<file path="config.mk">
export PLATFORM = ihp-sg13g2
export DESIGN_NAME = mfcc_scheduler
export DESIGN_NICKNAME = d
export VERILOG_FILES = /design/src/rtl/mfcc_scheduler.sv
export SDC_FILE = /design/constraint.sdc
export NUM_CORES = 1
export LEC_CHECK = 0
export BUFFER_PORTS_ARGS = -buffer_cell sg13g2_buf_2
export CORE_ASPECT_RATIO = 0.8
export CORE_UTILIZATION = 57
export CTS_CLUSTER_SIZE = 4
export DETAILED_ROUTE_END_ITERATION = 7
export GPL_TIMING_DRIVEN = 0
export PLACE_DENSITY_LB_ADDON = 0.25
export SLEW_MARGIN = 20
export SYNTH_ARGS = -nofsm -noshare
export SYNTH_HDL_FRONTEND = slang
export SYNTH_SLANG_ARGS = --single-unit
export TNS_END_PERCENT = 20
</file>
<file path="constraint.sdc">
create_clock -name hclk -period 4.2 [get_ports hclk]
set_input_delay 0.84 -clock hclk [delete_from_list [all_inputs] [get_ports hclk]]
set_output_delay 0.84 -clock hclk [all_outputs]
set_load 0.1 [all_outputs]
</file>
<file path="src/rtl/mfcc_scheduler.sv">
// mfcc_scheduler: sequences window/FFT/mel/cepstrum units per frame with done handshakes and timeout.
module mfcc_scheduler #(
  parameter int FRAME_W = 16,
  parameter int TIMEOUT = 1024
) (
  input  logic               hclk,
  input  logic               hreset,
  input  logic               trigger,
  input  logic               abort,
  input  logic [FRAME_W-1:0] frame_num,
  input  logic [3:0]         fft_stage_number,
  input  logic               win_done,
  input  logic               fft_done,
  input  logic               mel_done,
  input  logic               cep_done,
  output logic               win_start,
  output logic               fft_start,
  output logic               mel_start,
  output logic               cep_start,
  output logic [3:0]         fft_stage,
  output logic [FRAME_W-1:0] frame_idx,
  output logic               busy,
  output logic               done,
  output logic               err
);
  localparam int CW = $clog2(TIMEOUT + 1);
  typedef enum logic [3:0] {IDLE, WIN, WIN_W, FFT, FFT_W, MEL, MEL_W, CEP, CEP_W, NEXT, FIN} state_t;
  state_t state;
  logic [CW-1:0] wait_cnt;
  logic [FRAME_W-1:0] frame_n;
  logic [3:0] fft_n;
  logic unit_done, waiting;
  always_comb begin
    unit_done = state == WIN_W ? win_done :
                state == FFT_W ? fft_done :
                state == MEL_W ? mel_done :
                state == CEP_W ? cep_done : 1'b0;
    waiting = state inside {WIN_W, FFT_W, MEL_W, CEP_W};
  end
  always_ff @(posedge hclk or posedge hreset) begin
    if (hreset) begin
      state <= IDLE;
      wait_cnt <= '0;
      frame_n <= '0;
      fft_n <= '0;
      {win_start, fft_start, mel_start, cep_start} <= '0;
      fft_stage <= '0;
      frame_idx <= '0;
      busy <= 1'b0;
      done <= 1'b0;
      err <= 1'b0;
    end else begin
      {win_start, fft_start, mel_start, cep_start} <= '0;
      done <= 1'b0;
      if (abort && state != IDLE) begin
        state <= IDLE;
        busy <= 1'b0;
      end else if (waiting && !unit_done) begin
        if (wait_cnt == CW'(TIMEOUT - 1)) begin
          state <= IDLE;
          busy <= 1'b0;
          err <= 1'b1;
        end else
          wait_cnt <= wait_cnt + 1'b1;
      end else
        case (state)
          IDLE: if (trigger) begin
            frame_n <= frame_num;
            fft_n <= fft_stage_number;
            err <= 1'b0;
            frame_idx <= '0;
            busy <= 1'b1;
            if (frame_num == '0) begin
              state <= FIN;
              done <= 1'b1;
            end else begin
              state <= WIN;
              win_start <= 1'b1;
            end
          end
          // each issue state is immediately followed by its wait state in the encoding
          WIN, FFT, MEL, CEP: begin
            state <= state_t'(state + 4'd1);
            wait_cnt <= '0;
          end
          WIN_W: if (fft_n == 4'd0) begin
            state <= MEL;
            mel_start <= 1'b1;
          end else begin
            state <= FFT;
            fft_start <= 1'b1;
            fft_stage <= 4'd0;
          end
          FFT_W: if ({1'b0, fft_stage} + 5'd1 < {1'b0, fft_n}) begin
            state <= FFT;
            fft_start <= 1'b1;
            fft_stage <= fft_stage + 4'd1;
          end else begin
            state <= MEL;
            mel_start <= 1'b1;
          end
          MEL_W: begin
            state <= CEP;
            cep_start <= 1'b1;
          end
          CEP_W: state <= NEXT;
          NEXT: if (frame_idx == frame_n - 1'b1) begin
            state <= FIN;
            done <= 1'b1;
          end else begin
            state <= WIN;
            win_start <= 1'b1;
            frame_idx <= frame_idx + 1'b1;
          end
          default: begin
            state <= IDLE;
            busy <= 1'b0;
          end
        endcase
    end
  end
endmodule
</file>
==> results_dict.tcl <==
set metrics [dict create \
    io_buffers 54 \
    cp_cell_sequence "buf_2, buf_2, buf_1, nor2_1, inv_1, nor3_1, nand3_1, a21oi_1, nor3_2, buf_4, buf_1, nor4_1, a21o_1" \
    worst_slew_pin_slew_ns 0.643 \
    crit_buf_inv 6 \
    syn_area_per_cell_um2 15.4 \
    power_density_nw_per_um2 289 \
    slew_headroom_pct 74.4 \
    grt_overflow_total 0 \
    end_kind "register" \
    finalSetupTns_ns 0 \
    dpl.hpwl_mm 11.2 \
    synth_nets 485 \
    postRouteAntennaNets 0 \
    die_h_um 134 \
    coreArea_um2 11700 \
    rows 25 \
    netlist_instances 457 \
    firstDrtPassIters 4 \
    rsz0062_at_grt "false" \
    hp-class "register to register" \
    skew_ns 0.00471 \
    wl_metal3_mm 6.89 \
    slowest_stage "nor3_1" \
    p_leak_nw 270 \
    grt_pass1_vias 3733 \
    hold_viol_final 0 \
    synth.yosys.seq_area_share_pct 43.3 \
    cp_max_fo 8 \
    rr_startpoint "state[1]" \
    drt_iter0_drc 335 \
    synth_top_cell_by_area "dfrbpq_1" \
    synth_top_area_share_pct 43.3 \
    cts_setup_buffers 0 \
    synth.distinct_cells 35 \
    start_kind "register" \
    ctsLongestPathBuffers 2 \
    root_buffer "buf_4" \
    synth_area_leaders "dfrbpq_1 (43%), o21ai_1 (6.6%), mux2_1 (5.9%), a21o_1 (3.8%), nand2_1 (3.4%)" \
    clk_latency_ns 0.33 \
    critPathKind "register to register" \
    taps 0 \
    yosysWarnings 1 \
    cts_tree "done" \
    cp_top_family "simple AND/OR/NAND/NOR gates" \
    finalCriticalPeriod_ns 2.37 \
    grt_usage_pct 9.41 \
    drv_cap 0 \
    synthFlopType "dfrbpq_1" \
    drcViolationCount 0 \
    postCtsHoldBufs 0 \
    fillCellCount 572 \
    cts_resized 0 \
    min_from "wait_cnt[8]" \
    fmax_mhz 422 \
    synth_seq_cells 62 \
    netlist_area_um2 7020 \
    crit_path_start "state[1]" \
    status "complete, but fails checks" \
    synth.most_common_cell "dfrbpq_1" \
    antenna_found_initial 0 \
    grt_max_degree 17 \
    drive_gt1_share_pct 15.5 \
    wl_mm 14.5 \
    wl_metal2_mm 6.85 \
    grt_first_pass_wirelength_mm 23.2 \
    numCtsBuffers 17 \
    violations "max-fanout violations" \
    fin_nets 583 \
    syn2layout_area_growth_pct 15.3 \
    slowest_delay_ns 0.51 \
    drv_fanout 1 \
    final_core_util_pct 69.4 \
    critPathArrivalTime_ns 2.58 \
    dieArea_um2 21400 \
    clk_pin_slew_ns 0.03 \
    start_util_pct 60.2 \
    finalMaxSlewViolations 0 \
    via_per_inst 6.66 \
    synthTopCellsByCount "dfrbpq_1 (62), o21ai_1 (51), nand2_1 (33), buf_1 (26), inv_1 (25)" \
    die_x_um 159 \
    setup_violations 0 \
    gp_congestion 0.523 \
    metal4_length_um 674 \
    ios 55 \
    cts_max_level 4 \
    cts.sinks 62 \
    diodes 0 \
    cp.required_ns 4.41 \
    wl_per_cell_um 26.1 \
    vias 3699 \
    peakVddDrop_v 0.00981 \
    timing.final.crit_share_pct 56.4 \
]
==> final timing paths <==
check                           endpoint  cells after the start  slack [ns]
max in group asynchronous  frame_idx[13]                      6        2.59
max                         frame_idx[8]                     13        1.83
max reg2reg                 frame_idx[8]                     13        1.83
min reg2reg                  wait_cnt[8]                      1        0.30
min in group asynchronous    wait_cnt[9]                      4        1.00
min                          wait_cnt[8]                      1        0.30
==> metal layers <==
| metal | up-vias | part of all wire [%] | GRT usage, % |
|---|---|---|---|
| Metal5 | - | 0.45 | 0 |
| Metal4 | 8 | 4.7 | 0.153 |
| Metal3 | 144 | 48 | 15.6 |
| Metal2 | 1690 | 47 | 22.9 |
| Metal1 | 1857 | - | - |
==> logic make-up (layout without fill, tap and decap cells) <==
logic type / after synthesis / after routing / share of synthesized area, %
XOR/XNOR: 13 / 13 / 2.69
buffers and inverters: 61 / 159 / 6.87
flip-flops: 62 / 62 / 43.3
multiplexers: 23 / 23 / 5.94
AND/OR/NAND/NOR: 188 / 188 / 25.0
AO/OA/AOI/OAI: 110 / 110 / 16.2
==> power by group <==
part	switching [mW]	total, mW	internal (mW)
clock	0.170	0.458	0.288
combinational	0.474	0.793	0.319
sequential	0.0856	1.09	1.00
total	0.730	2.34	1.61
==> cell usage in the layout, fill, tap and decap left out, drive strengths merged <==
master    n
nor2     22
nand2    34
a22oi     8
xor2      9
a221oi    8
nand3b    1
nand4     7
and2     11
buf     132
nor4     13
mux2     23
a21oi    22
inv      27
a21o     21
nor3     20
or3       2
or4       2
and4     11
nand3    24
o21ai    51
or2       8
nor2b    12
dfrbpq   62
and3      4
xnor2     4
nand2b   17
==> worst reg2reg max path: cells and delay by family (launching register included) <==
kind	cells	stage delay, ns
and+or+nand+nor	5	1.16
buffers and inverters	6	0.68
AOI/OAI and AO/OA	2	0.24
DFF	1	0.17
==> sequential cells by signal, indices dropped and copies added, names as in the netlist, 4 cells and up <==
signal,cells
fft_n,4
state,4
frame_n,16
fft_stage,4
frame_idx,16
wait_cnt,11
==> final cells by class <==
cell class	instances	area (µm²)	share of cell area, %
Sequential cell	62	3040	37.5
Inverter	25	136	1.68
Timing Repair Buffer	79	671	8.29
Multi-Input combinational cell	334	3500	43.3
Clock inverter	2	10.9	0.134
Buffer	36	347	4.28
Clock buffer	17	392	4.84
==> metrics by stage <==
step                      worst slack, ns  instances  hold WS (ns)  area [µm²]  power [mW]
after floorplan                      2.06        457         0.265        7020        1.68
after global placement               1.58        511         0.280        7510        1.83
after detailed placement             1.59        536         0.294        7690        1.87
after CTS                            1.91        555         0.305        8100        2.33
after global routing                 1.67        555         0.322        8100        2.45
final                                1.83        555         0.303        8100        2.34
Power figures use the tool's default switching activity.
